### src/rtl/pc_gen.sv
// Fetch-stage program-counter generator: trap/stall/redirect priority, misaligned-target
// rejection, and an optional return-address stack enabled by defining PC_RAS_EN.
module pc_gen #(
  parameter int unsigned XLEN      = 32,
  parameter logic [XLEN-1:0] RESET_VEC = '0,
  parameter int unsigned INC       = 4,
  parameter int unsigned RAS_DEPTH = 4
) (
  input  logic            clk,
  input  logic            reset,
  input  logic            stall,
  input  logic            trap_valid,
  input  logic [XLEN-1:0] trap_target,
  input  logic            redirect_valid,
  input  logic [XLEN-1:0] redirect_target,
  input  logic            call,
  input  logic            ret,
  output logic [XLEN-1:0] pc_out,
  output logic [XLEN-1:0] pc_seq,
  output logic            misalign,
  output logic            ras_empty,
  output logic            ras_full
);

  localparam int unsigned LOW = $clog2(INC);

  logic [XLEN-1:0] pc_q, pc_d;
  logic            misalign_q, misalign_d;
  logic            trap_bad, redir_bad;

  assign pc_seq    = pc_q + XLEN'(INC);
  assign pc_out    = pc_q;
  assign misalign  = misalign_q;
  assign trap_bad  = |trap_target[LOW-1:0];
  assign redir_bad = |redirect_target[LOW-1:0];

`ifdef PC_RAS_EN
  localparam int unsigned PW = (RAS_DEPTH > 1) ? $clog2(RAS_DEPTH) : 1;
  localparam int unsigned CW = $clog2(RAS_DEPTH + 1);

  logic [XLEN-1:0] ras_q [RAS_DEPTH];
  logic [XLEN-1:0] ras_d [RAS_DEPTH];
  logic [PW-1:0]   tp_q, tp_d, tp_inc, tp_dec;
  logic [CW-1:0]   cnt_q, cnt_d;
  logic            has_entry, push_ok;

  // tp_q points at the current top entry; the buffer wraps so a push when
  // full silently overwrites the oldest return address.
  assign tp_inc    = (tp_q == PW'(RAS_DEPTH - 1)) ? '0 : tp_q + 1'b1;
  assign tp_dec    = (tp_q == '0) ? PW'(RAS_DEPTH - 1) : tp_q - 1'b1;
  assign has_entry = (cnt_q != '0);
  assign ras_empty = (cnt_q == '0);
  assign ras_full  = (cnt_q == CW'(RAS_DEPTH));
  assign push_ok   = call && !stall && !trap_valid && !(redirect_valid && redir_bad);

  always_comb begin
    pc_d       = pc_seq;
    misalign_d = 1'b0;
    ras_d      = ras_q;
    tp_d       = tp_q;
    cnt_d      = cnt_q;
    if (trap_valid) begin
      if (trap_bad) begin
        pc_d       = pc_q;
        misalign_d = 1'b1;
      end else begin
        pc_d  = trap_target;
        cnt_d = '0;
      end
    end else if (stall) begin
      pc_d = pc_q;
    end else if (redirect_valid && redir_bad) begin
      pc_d       = pc_q;
      misalign_d = 1'b1;
    end else begin
      if (redirect_valid)
        pc_d = redirect_target;
      else if (ret && has_entry)
        pc_d = ras_q[tp_q];
      // call+ret with a live top swaps the top in place; count unchanged
      if (push_ok && ret && !redirect_valid && has_entry) begin
        ras_d[tp_q] = pc_seq;
      end else if (push_ok) begin
        ras_d[tp_inc] = pc_seq;
        tp_d          = tp_inc;
        if (!ras_full) cnt_d = cnt_q + 1'b1;
      end else if (ret && !redirect_valid && has_entry) begin
        tp_d  = tp_dec;
        cnt_d = cnt_q - 1'b1;
      end
    end
  end

  always_ff @(posedge clk) begin
    if (reset) begin
      tp_q  <= '0;
      cnt_q <= '0;
    end else begin
      tp_q  <= tp_d;
      cnt_q <= cnt_d;
    end
    ras_q <= ras_d;
  end
`else
  logic unused_ras;
  assign unused_ras = ^{call, ret};
  assign ras_empty  = 1'b1;
  assign ras_full   = 1'b0;

  always_comb begin
    pc_d       = pc_seq;
    misalign_d = 1'b0;
    if (trap_valid) begin
      if (trap_bad) begin
        pc_d       = pc_q;
        misalign_d = 1'b1;
      end else begin
        pc_d = trap_target;
      end
    end else if (stall) begin
      pc_d = pc_q;
    end else if (redirect_valid) begin
      if (redir_bad) begin
        pc_d       = pc_q;
        misalign_d = 1'b1;
      end else begin
        pc_d = redirect_target;
      end
    end
  end
`endif

  always_ff @(posedge clk) begin
    if (reset) begin
      pc_q       <= RESET_VEC;
      misalign_q <= 1'b0;
    end else begin
      pc_q       <= pc_d;
      misalign_q <= misalign_d;
    end
  end

endmodule
### config.mk
export PLATFORM = asap7
export DESIGN_NAME = pc_gen
export DESIGN_NICKNAME = d
export VERILOG_FILES = /design/src/rtl/pc_gen.sv
export SDC_FILE = /design/constraint.sdc
export NUM_CORES = 1
export LEC_CHECK = 0
export ABC_CLOCK_PERIOD_IN_PS = 270
export BUFFER_PORTS_ARGS = -buffer_cell BUFx3_ASAP7_75t_R
export CAP_MARGIN = 10
export CORE_MARGIN = 1
export CORE_UTILIZATION = 30
export CORNER = BC
export DETAILED_ROUTE_END_ITERATION = 7
export GPL_TIMING_DRIVEN = 0
export SYNTH_ARGS = -nofsm -noshare
export SYNTH_HDL_FRONTEND = slang
export SYNTH_SLANG_ARGS = --single-unit
export TNS_END_PERCENT = 1
### constraint.sdc
# times in ps, capacitances in fF
create_clock -name clk -period 270 [get_ports clk]
set_input_delay 54 -clock clk [delete_from_list [all_inputs] [get_ports clk]]
set_output_delay 54 -clock clk [all_outputs]
set_load 2 [all_outputs]
### asap7_excerpts/config.mk
# Excerpt of asap7/config.mk
# The design's config.mk overrides what is set with ?=.
export DONT_USE_CELLS          = *x1p*_ASAP7* *xp*_ASAP7*
export DONT_USE_CELLS          += SDF* ICG*
export PLACE_DENSITY ?= 0.60
export MIN_ROUTING_LAYER       ?= M2
export MIN_CLK_ROUTING_LAYER   ?= M4
export MAX_ROUTING_LAYER       ?= M7
### asap7_excerpts/tech.lef
# Excerpt of asap7/lef/asap7_tech_1x_201209.lef
LAYER M2
  TYPE ROUTING ;
  DIRECTION HORIZONTAL ;
  WIDTH 0.018 ;
  PITCH 0.045 0.036 ;
END M2
LAYER M3
  TYPE ROUTING ;
  DIRECTION VERTICAL ;
  PITCH 0.036 ;
  WIDTH 0.018 ;
END M3
LAYER M4
  TYPE ROUTING ;
  DIRECTION HORIZONTAL ;
  PITCH 0.048 ;
  WIDTH 0.024 ;
END M4
LAYER M5
  TYPE ROUTING ;
  DIRECTION VERTICAL ;
  PITCH 0.048 ;
  WIDTH 0.024 ;
END M5
LAYER M6
  TYPE ROUTING ;
  DIRECTION HORIZONTAL ;
  PITCH 0.064 ;
  WIDTH 0.032 ;
END M6
LAYER M7
  TYPE ROUTING ;
  DIRECTION VERTICAL ;
  PITCH 0.064 ;
  WIDTH 0.032 ;
  TYPE ROUTING ;
  DIRECTION VERTICAL ;
END M7
# Excerpt of asap7/lef/asap7sc7p5t_28_R_1x_220121a.lef
SITE asap7sc7p5t
  CLASS CORE ;
  SIZE 0.054 BY 0.270 ;
END asap7sc7p5t
### asap7_excerpts/setRC.tcl
# Excerpt of asap7/setRC.tcl
# kohm/um and fF/um, for estimates until the routed wires are extracted.
set_layer_rc -layer M2 -resistance 4.62311E-02 -capacitance 1.84542E-01
set_layer_rc -layer M3 -resistance 3.63251E-02 -capacitance 1.53955E-01
set_layer_rc -layer M4 -resistance 2.03083E-02 -capacitance 1.89434E-01
set_layer_rc -layer M5 -resistance 1.93005E-02 -capacitance 1.71593E-01
set_layer_rc -layer M6 -resistance 1.18619E-02 -capacitance 1.76146E-01
set_layer_rc -layer M7 -resistance 1.25311E-02 -capacitance 1.47030E-01
set_wire_rc -signal -resistance 3.23151E-02 -capacitance 1.73323E-01
set_wire_rc -clock -resistance 5.13971E-02 -capacitance 1.44549E-01
### asap7_excerpts/cells.lib
/* Excerpt of the cell library that the flow read, with its values unchanged. It holds, for a
   selection of cell families, the type with the most instances after synthesis. It also covers part
   of the worst setup path after layout. Some of that path's arcs have their delay table, with only
   the index points near the path's slews and loads. The other tables are samples, cut to their
   first index points. Units and nominal conditions, the same in each file, are given once.
   Everything else is left out. */
/* asap7/lib/NLDM/asap7sc7p5t_AO_RVT_FF_nldm_211120.lib.gz */
library (asap7sc7p5t_AO_RVT_FF_nldm_211120) {
  delay_model : table_lookup;
  capacitive_load_unit (1,ff);
  leakage_power_unit : "1pW";
  time_unit : "1ps";
  voltage_unit : "1V";
  nom_temperature : 0;
  nom_voltage : 0.77;
  operating_conditions (PVT_0P77V_0C) {
    process : 1;
    temperature : 0;
    voltage : 0.77;
  }
  cell (AO21x1_ASAP7_75t_R) {
    area : 0.08748;
    leakage_power () {
      value : 82.0151;
    }
    pin (Y) {
      direction : output;
      function : "(A1 * A2) + (B)";
    }
    pin (A1) {
      direction : input;
      capacitance : 0.620008;
    }
    pin (A2) {
      direction : input;
      capacitance : 0.634173;
    }
    pin (B) {
      direction : input;
      capacitance : 0.634463;
    }
  }
}
/* asap7/lib/NLDM/asap7sc7p5t_INVBUF_RVT_FF_nldm_220122.lib.gz */
library (asap7sc7p5t_INVBUF_RVT_FF_nldm_211120) {
  lu_table_template (delay_template_7x7_x1) {
    variable_1 : input_net_transition;
    variable_2 : total_output_net_capacitance;
  }
  cell (BUFx2_ASAP7_75t_R) {
    area : 0.0729;
    leakage_power () {
      value : 86.9786;
    }
    pin (Y) {
      direction : output;
      function : "A";
    }
    pin (A) {
      direction : input;
      capacitance : 0.577042;
    }
  }
  cell (BUFx3_ASAP7_75t_R) {
    area : 0.08748;
    pin (Y) {
      direction : output;
      function : "A";
      timing () {
        related_pin : "A";
        timing_sense : positive_unate;
        timing_type : combinational;
        cell_fall (delay_template_7x7_x1) {
          index_1 ("20, 40, 80");
          index_2 ("1.44, 2.88");
          values ( \
            "16.8735, 18.4813", \
            "21.4569, 23.1935", \
            "27.9178, 29.7985" \
          );
        }
      }
    }
    pin (A) {
      direction : input;
      capacitance : 0.693513;
    }
  }
  cell (INVx1_ASAP7_75t_R) {
    area : 0.04374;
    leakage_power () {
      value : 32.6162;
    }
    pin (Y) {
      direction : output;
      function : "!A";
    }
    pin (A) {
      direction : input;
      capacitance : 0.683716;
    }
  }
}
/* asap7/lib/NLDM/asap7sc7p5t_OA_RVT_FF_nldm_211120.lib.gz */
library (asap7sc7p5t_OA_RVT_FF_nldm_211120) {
  cell (OA211x2_ASAP7_75t_R) {
    area : 0.11664;
    leakage_power () {
      value : 109.87;
    }
    pin (Y) {
      direction : output;
      function : "(A1 * B * C) + (A2 * B * C)";
    }
    pin (A1) {
      direction : input;
      capacitance : 0.541166;
    }
    pin (A2) {
      direction : input;
      capacitance : 0.570419;
    }
    pin (B) {
      direction : input;
      capacitance : 0.437017;
    }
    pin (C) {
      direction : input;
      capacitance : 0.447261;
    }
  }
}
/* asap7/lib/NLDM/asap7sc7p5t_SIMPLE_RVT_FF_nldm_211120.lib.gz */
library (asap7sc7p5t_SIMPLE_RVT_FF_nldm_250407) {
  lu_table_template (delay_template_7x7) {
    variable_1 : input_net_transition;
    variable_2 : total_output_net_capacitance;
  }
  cell (OR5x1_ASAP7_75t_R) {
    area : 0.11664;
    pin (Y) {
      direction : output;
      function : "(A) + (B) + (C) + (D) + (E)";
      timing () {
        related_pin : "E";
        timing_sense : positive_unate;
        timing_type : combinational;
        cell_fall (delay_template_7x7) {
          index_1 ("5, 10, 20");
          index_2 ("0.72, 1.44, 2.88");
          values ( \
            "31.5083, 34.6834, 39.835", \
            "32.3439, 35.5111, 40.6736", \
            "33.7983, 36.968, 42.1233" \
          );
        }
      }
    }
    pin (A) {
      direction : input;
      capacitance : 0.56734;
    }
    pin (B) {
      direction : input;
      capacitance : 0.522478;
    }
    pin (C) {
      direction : input;
      capacitance : 0.520474;
    }
    pin (D) {
      direction : input;
      capacitance : 0.52088;
    }
    pin (E) {
      direction : input;
      capacitance : 0.561649;
    }
  }
  cell (XNOR2x2_ASAP7_75t_R) {
    area : 0.16038;
    pin (Y) {
      direction : output;
      function : "(A * B) + (!A * !B)";
      timing () {
        related_pin : "B";
        timing_sense : non_unate;
        timing_type : combinational;
        cell_rise (delay_template_7x7) {
          index_1 ("20, 40");
          index_2 ("1.44, 2.88, 5.76");
          values ( \
            "24.3823, 26.647, 30.717", \
            "27.984, 30.251, 34.3231" \
          );
        }
      }
    }
    pin (A) {
      direction : input;
      capacitance : 1.08224;
    }
    pin (B) {
      direction : input;
      capacitance : 1.01434;
    }
  }
}
/* asap7/lib/NLDM/asap7sc7p5t_SEQ_RVT_FF_nldm_220123.lib */
library (asap7sc7p5t_SEQ_RVT_FF_nldm_220123) {
  lu_table_template (delay_template_7x7) {
    variable_1 : input_net_transition;
    variable_2 : total_output_net_capacitance;
  }
  power_lut_template (passive_power_template_7x1) {
    variable_1 : input_transition_time;
  }
  cell (DFFHQNx1_ASAP7_75t_R) {
    area : 0.2916;
    leakage_power () {
      value : 150.698;
    }
    pin (QN) {
      direction : output;
      function : "IQN";
    }
    pin (CLK) {
      direction : input;
      capacitance : 0.52201;
      internal_power () {
        when : "(!D * !QN)";
        fall_power (passive_power_template_7x1) {
          index_1 ("5, 10, 20");
          values ( \
            "0.729938, 0.724046, 0.718802" \
          );
        }
      }
    }
    pin (D) {
      direction : input;
      capacitance : 0.62135;
    }
    ff (IQN,IQNN) {
      clocked_on : "CLK";
      next_state : "!D";
    }
  }
  cell (DFFHQNx2_ASAP7_75t_R) {
    area : 0.30618;
    pin (QN) {
      direction : output;
      function : "IQN";
      timing () {
        related_pin : "CLK";
        timing_sense : non_unate;
        timing_type : rising_edge;
        cell_fall (delay_template_7x7) {
          index_1 ("5, 10, 20, 40");
          index_2 ("1.44, 2.88");
          values ( \
            "39.9083, 43.9944", \
            "41.4538, 45.5373", \
            "44.188, 48.2708", \
            "48.1432, 52.2227" \
          );
        }
      }
    }
    pin (CLK) {
      direction : input;
      capacitance : 0.521959;
    }
    pin (D) {
      direction : input;
      capacitance : 0.621553;
    }
    ff (IQN,IQNN) {
      clocked_on : "CLK";
      next_state : "!D";
    }
  }
}
* Yosys cells after proc, flatten, opt, wreduce, memory -nomap -nowiden
Cells that the tools add are included.
** Word-level totals
- Word-level logic and storage cells :: 19
- Memory bits (writable) :: 0
- Flip-flop bits (word level) :: 33
- Memories :: 0
- Latch bits :: 0
- Input port bits :: 71
- Memory bits (read-only) :: 0
- Output and inout port bits :: 67
** Cells by class
- Eq/ne operators :: 3
- $lt $le $gt $ge :: 0
- Reductions and logical operators :: 3
- $add $sub $neg :: 1
- Bitwise logic cells :: 0
- Shift operators :: 0
- Multiplexer cells :: 10
- Divide/modulo/power cells :: 0
- Multiply operators :: 0
** Operators by type and width (number)
- $mux W32 :: 5
- $add A32 B3 Y32 const B :: 1
- $mux W1 :: 5
- $reduce_or A2 Y1 :: 2
- $ne A3 B3 Y1 const B :: 1
- $reduce_and A3 Y1 :: 1
- $ne A2 B1 Y1 const B :: 1
- $ne A2 B2 Y1 const B :: 1

* Longest topological paths before layout
- Depth in word-level cells :: 5
- Depth in mapped cells :: 8
- Depth with buffers taken out :: 5

* Least setup slack after synthesis
No wires, ideal clock.
- Path kind :: flip-flop to output port
- Start point :: register pc_q[2] (netlist: pc_out[2])
- End point :: output pc_seq[23]
- Arrival :: 220.0 ps
- Stages on the path, launching flop included :: 8
- Slack :: -4.0 ps
- Path through :: DFFHQNx1 > OR5x1 > BUFx6f > OR4x1 > BUFx6f > NOR3x2 > AND2x2 > XNOR2x2
** On the way
- Word-level cells in the longest chain between the ends :: 1
** RTL lines
- start, declared :: RTL line 27 : logic [XLEN-1:0] pc_q, pc_d;
- start signal, assigned :: RTL line 138 : pc_q <= pc_d;
- $add A32 B3 Y32 :: RTL line 31 : assign pc_seq = pc_q + XLEN'(INC);
- end, declared :: RTL line 19 : output logic [XLEN-1:0] pc_seq,
Every way passes these cells.

* Worst setup path after layout
- Start point :: register pc_q[3] (netlist: pc_out[3])
- End point :: output pc_seq[31]
The elaborated chain is that of the path after synthesis.

* Cells and area after synthesis, for the excerpt's cell types
** Instances and area
- INVx1 :: number 39, area 1.706 sq um
- DFFHQNx1 :: number 33, area 9.623 sq um
- BUFx2 :: number 30, area 2.187 sq um
- OA211x2 :: number 22, area 2.566 sq um
- AO21x1 :: number 21, area 1.837 sq um
- XNOR2x2 :: number 15, area 2.406 sq um
- OR5x1 :: number 5, area 0.583 sq um
- BUFx3 :: number 2, area 0.175 sq um
- types not in the excerpt (34) :: number 192, area 22.205 sq um
- all cells :: number 359, area 43.288 sq um

* Worst setup path after layout, arc by arc
Loads are pin plus wire capacitance. Wire resistance can move a delay away from a plain table lookup.
** Start of the path
- Path kind :: flip-flop to output port
- Launch clock arrival :: 41.0 ps
** Arcs
- DFFHQNx2 :: arc CLK->QN, edge in and out rise->fall, input wire delay 0.0 ps, input transition 16.2 ps, fanout 2, load 1.82 fF, cell delay 44.2 ps, arrival at the output 85.2 ps
- OR5x1 :: arc E->Y, edge in and out fall->fall, input wire delay 0.2 ps, input transition 17.4 ps, fanout 2, load 2.49 fF, cell delay 40.2 ps, arrival at the output 125.6 ps
- BUFx6f :: arc A->Y, edge in and out fall->fall, input wire delay 0.4 ps, input transition 21.2 ps, fanout 2, load 1.78 fF, cell delay 16.1 ps, arrival at the output 142.0 ps
- OR4x1 :: arc A->Y, edge in and out fall->fall, input wire delay 0.2 ps, input transition 5.3 ps, fanout 3, load 3.17 fF, cell delay 29.9 ps, arrival at the output 172.1 ps
- BUFx3 :: arc A->Y, edge in and out fall->fall, input wire delay 0.5 ps, input transition 23.0 ps, fanout 2, load 1.46 fF, cell delay 17.6 ps, arrival at the output 190.1 ps
- OR4x1 :: arc A->Y, edge in and out fall->fall, input wire delay 0.1 ps, input transition 6.4 ps, fanout 2, load 3.24 fF, cell delay 30.1 ps, arrival at the output 220.4 ps
- XNOR2x2 :: arc B->Y, edge in and out fall->rise, input wire delay 1.0 ps, input transition 23.8 ps, fanout 1, load 0.74 fF, cell delay 24.0 ps, arrival at the output 245.3 ps
- BUFx3 :: arc A->Y, edge in and out rise->rise, input wire delay 0.1 ps, input transition 7.0 ps, fanout 1, load 2.37 fF, cell delay 13.2 ps, arrival at the output 258.5 ps
** End of the path
- Arrival :: 258.8 ps
- Required time :: 216.0 ps
- Slack :: -42.8 ps

==> flow_metrics.py <==
metrics = {
    "power_and_ir_drop": {
        "cellLeakagePower_nw": 40.0,
        "p_int_mw": 0.403,
        "p_per_area_nw_per_um2": 9940,
        "switching_power_as_a_share_of_total_power_pct": 32.7,
        "power.switching_mw": 0.196,
        "power_frac_clock_pct": 20.8,
        "pwr-share-seq_pct": 37.1,
        "combinationalPowerShare_pct": 42.1,
        "vdd_drop_max_mv": 2.07,
    },
    "floorplanning": {
        "io_pins": 138,
        "dieHeight_um": 14.0,
        "chipWidth_um": 14.0,
        "coreArea_um2": 142,
        "floorplan.die_area_um2": 196,
        "num_rows": 44,
        "floorplan.initialDensity_pct": 30.5,
    },
    "run_status": {
        "status": "complete, but fails checks",
        "violated_checks": "setup timing",
    },
    "route": {
        "detailroute.via_count": 4296,
        "post-route-drc-count": 0,
        "routed_wire_per_std_cell_um": 2.43,
        "detail_route.iter0.violations": 63,
        "number_of_nets_still_failing_antenna_checks_after_routing": 0,
        "detailroute.wirelength.m3_um": 713,
        "drt_pre_antenna_iters": 4,
        "wl_m2_um": 543,
        "wl_mm": 1.47,
        "avgViaCountPerCell": 7.11,
        "route.m4.wl_um": 140,
    },
    "min_path": {
        "hold_depth": 2,
        "hold_endpoint": "pc_out[22]",
        "min_delay_startpoint": "reset",
        "worst_hold_path_type": "in2reg",
    },
    "layout": {
        "antennaDiodeCount": 0,
        "layout.filler_cells": 780,
        "multi_input_comb_area_um2": 29.5,
        "register_area_um2": 9.71,
        "final_design_area_no_fill_um2": 60.3,
        "final_nets": 586,
        "final_common_cell": "BUFx3",
        "drive_gt1_share_pct": 61.6,
        "layout_common_cells": "BUFx3, INVx1, BUFx2, DFFHQNx1",
        "area_growth_syn_to_layout_pct": 39.2,
    },
    "synth": {
        "synth-main-ff-cell": "DFFHQNx1",
        "total_number_of_yosys_warnings": 1,
        "synth_area_per_cell_um2": 0.121,
        "synth.cell_area_um2": 43.3,
        "yosysUniqueCellTypes": 42,
        "mappedNetlistNets": 430,
        "netlist_instances": 359,
        "fraction_of_registers_with_async_set_reset_pct": 0,
        "yosys_register_bits": 33,
        "register_area_share_after_synthesis_pct": 22.2,
    },
    "critical_path": {
        "reg2regPathDepth": 8,
        "worst_path_largest_cell_delay_ps": 44,
        "family_with_the_most_delay_on_the_worst_path": "simple AND/OR/NAND/NOR gates",
        "worst_setup_path_start": "pc_out[3]",
        "crit_path_top_delay_cell": "DFFHQNx2",
        "path_class": "reg2out",
        "timing.critical_path.required_ps": 216,
        "worstSetupEndpointType": "primary output",
        "worstSetupStartpointType": "register",
        "worstPathCellList": "OR5x1 -> BUFx6f -> OR4x1 -> BUFx3 -> OR4x1 -> XNOR2x2 -> BUFx3",
        "critPathBufInv": 3,
        "crit_reg_reg_startpoint": "pc_out[11]",
        "crit_fanout": 3,
        "endpoint_of_the_worst_register_to_register_path": "pc_out[31]",
        "cp.arrival_ps": 259,
        "reg2reg_slack_ps": 16,
    },
    "timing": {
        "layout_worst_path_cycle_share_pct": 116,
        "report.final.setup_viol": 23,
        "transition_time_of_the_tightest_slew_check_pin_ps": 65.2,
        "setup_repair_after_global_routing_missed_its_margin": "yes",
        "maxClockFrequency_mhz": 3200,
        "post-route-min-period_ps": 313,
        "worst_rel_slew_slack_pct": 79.6,
        "finalClockSkew_ps": 2.48,
        "final-hold-violation-count": 0,
        "worst_slack_ps": -42.8,
        "slew_viol_final": 0,
    },
    "placement": {
        "dp.final_hpwl_mm": 1.13,
        "dpl_cell_area_um2": 57.3,
        "place_congestion": 0.552,
        "detailedPlace.worstSlack_ps": -23.8,
        "port-buffer-count": 131,
    },
    "cts": {
        "cts_htree_levels": 2,
        "cts.sink_count": 33,
        "tritoncts_clock_tree": "built",
        "clk_pin_slew_worst_paths_ps": 16,
        "hold_buffers": 0,
        "clkLatencyLatePin_ps": 42,
        "cts-buffers-inserted": 5,
        "deepest_clock_path_buffer_count": 2,
        "clk_root_buffer_cell": "BUFx4",
    },
    "grt": {
        "via_count_of_the_first_global_routing_pass": 4043,
        "pin_count_of_the_biggest_net_entering_global_routing": 11,
        "grt_pass1_wl_mm": 2.15,
        "grt.total_usage_pct": 8.93,
        "overflow": 0,
    },
    "job": {
        "timing.max_cap.violations": 0,
    },
}
-- area by class of cell --
| class | count | area share (%) |
|---|---|---|
| well taps | 88 | 4.26 |
| flip-flops and latches | 33 | 16.1 |
| tie cells | 2 | 0.145 |
| inverters | 40 | 2.93 |
| clock buffers | 8 | 1.21 |
| repair buffers | 149 | 21.8 |
| plain buffers | 34 | 4.67 |
| multi-input cells | 250 | 48.9 |
-- worst max-delay path by stage --
stage	to	cells after the start	slack [ps]
3_5_place_dp	pc_seq[23]	8	-24
5_1_grt	pc_seq[23]	8	-48
6_report	pc_seq[31]	7	-43
3_3_place_gp	pc_seq[23]	8	-23
4_1_cts	pc_seq[31]	7	-45
2_1_floorplan	pc_seq[23]	7	-0.7
-- metal layers --
layer / track usage, % / part of all wire [%] / vias up
M4: 3.23 / 9.5 / 84
M5: 2.76 / 5.0 / 0
M3: 18.3 / 49 / 314
M7: 0 / 0 / -
M2: 19.0 / 37 / 2293
M1: - / - / 1605
M6: 0 / 0 / 0
-- stage by stage --
step,power [mW],hold slack [ps],instances,util [%],setup TNS (ps)
finish,0.599,30.7,604,42.5,-660
global route,0.617,30.7,604,42.5,-793
CTS,0.601,30.7,601,42.2,-650
detailed placement,0.477,52.5,578,40.4,-77.9
global placement,0.476,51.3,578,40.4,-70.0
floorplan,0.378,47.2,359,-,-0.690
-- what timing repair did --
action                                 4_1_cts  5_1_grt
gates cloned                                 1        0
resized for setup                           13        2
pin swaps                                   14        4
setup buffers                               14        3
endpoints found under the hold margin        0        0
setup endpoints to repair                   22       23
-- cells by family after synthesis --
kind of cell / count (synthesis) / share of synthesized area, %
DFF: 33 / 22.2
AOI/OAI and AO/OA: 124 / 36.7
xor gates and xnor gates: 16 / 5.93
buffers and inverters: 74 / 10.2
other: 2 / 0.202
and+or+nand+nor: 110 / 24.7
-- sequential cells by signal (all words and copies together), names as in the netlist --
register / count
misalign: 1
pc_out: 32
-- synth_stat cells (8+ instances only) --
| cell type | n | area share, % |
|---|---|---|
| AND2x2 | 19 | 3.8 |
| BUFx2 | 30 | 5.1 |
| XNOR2x2 | 15 | 5.6 |
| OR3x1 | 16 | 3.2 |
| NOR2x1 | 12 | 2.4 |
| OR2x2 | 17 | 3.4 |
| OA211x2 | 22 | 5.9 |
| DFFHQNx1 | 33 | 22 |
| AND3x1 | 10 | 2.0 |
| AO21x1 | 21 | 4.2 |
| AO221x1 | 8 | 2.7 |
| INVx1 | 39 | 3.9 |
| OR4x1 | 12 | 2.8 |
| OA21x2 | 22 | 5.2 |
| OA22x2 | 8 | 2.7 |
| NAND2x1 | 10 | 2.0 |
-- worst register-to-register path, stage by stage (launching register included) --
cell	delay (ps)
DFFHQNx2	51
OR5x1	41
OR4x1	38
BUFx3	18
OR4x1	30
BUFx3	18
BUFx3	13
OA222x2	22
OA221x2	22
-- power groups by stage --
stage / clock network (mW) / logic (mW) / registers [mW]
after floorplan: 0 / 0.150 / 0.228
after global placement: 0 / 0.245 / 0.230
after detailed placement: 0 / 0.246 / 0.231
after CTS: 0.125 / 0.254 / 0.222
after global routing: 0.130 / 0.263 / 0.223
final: 0.124 / 0.253 / 0.222
No activity file was read; power rests on OpenSTA's default activity.
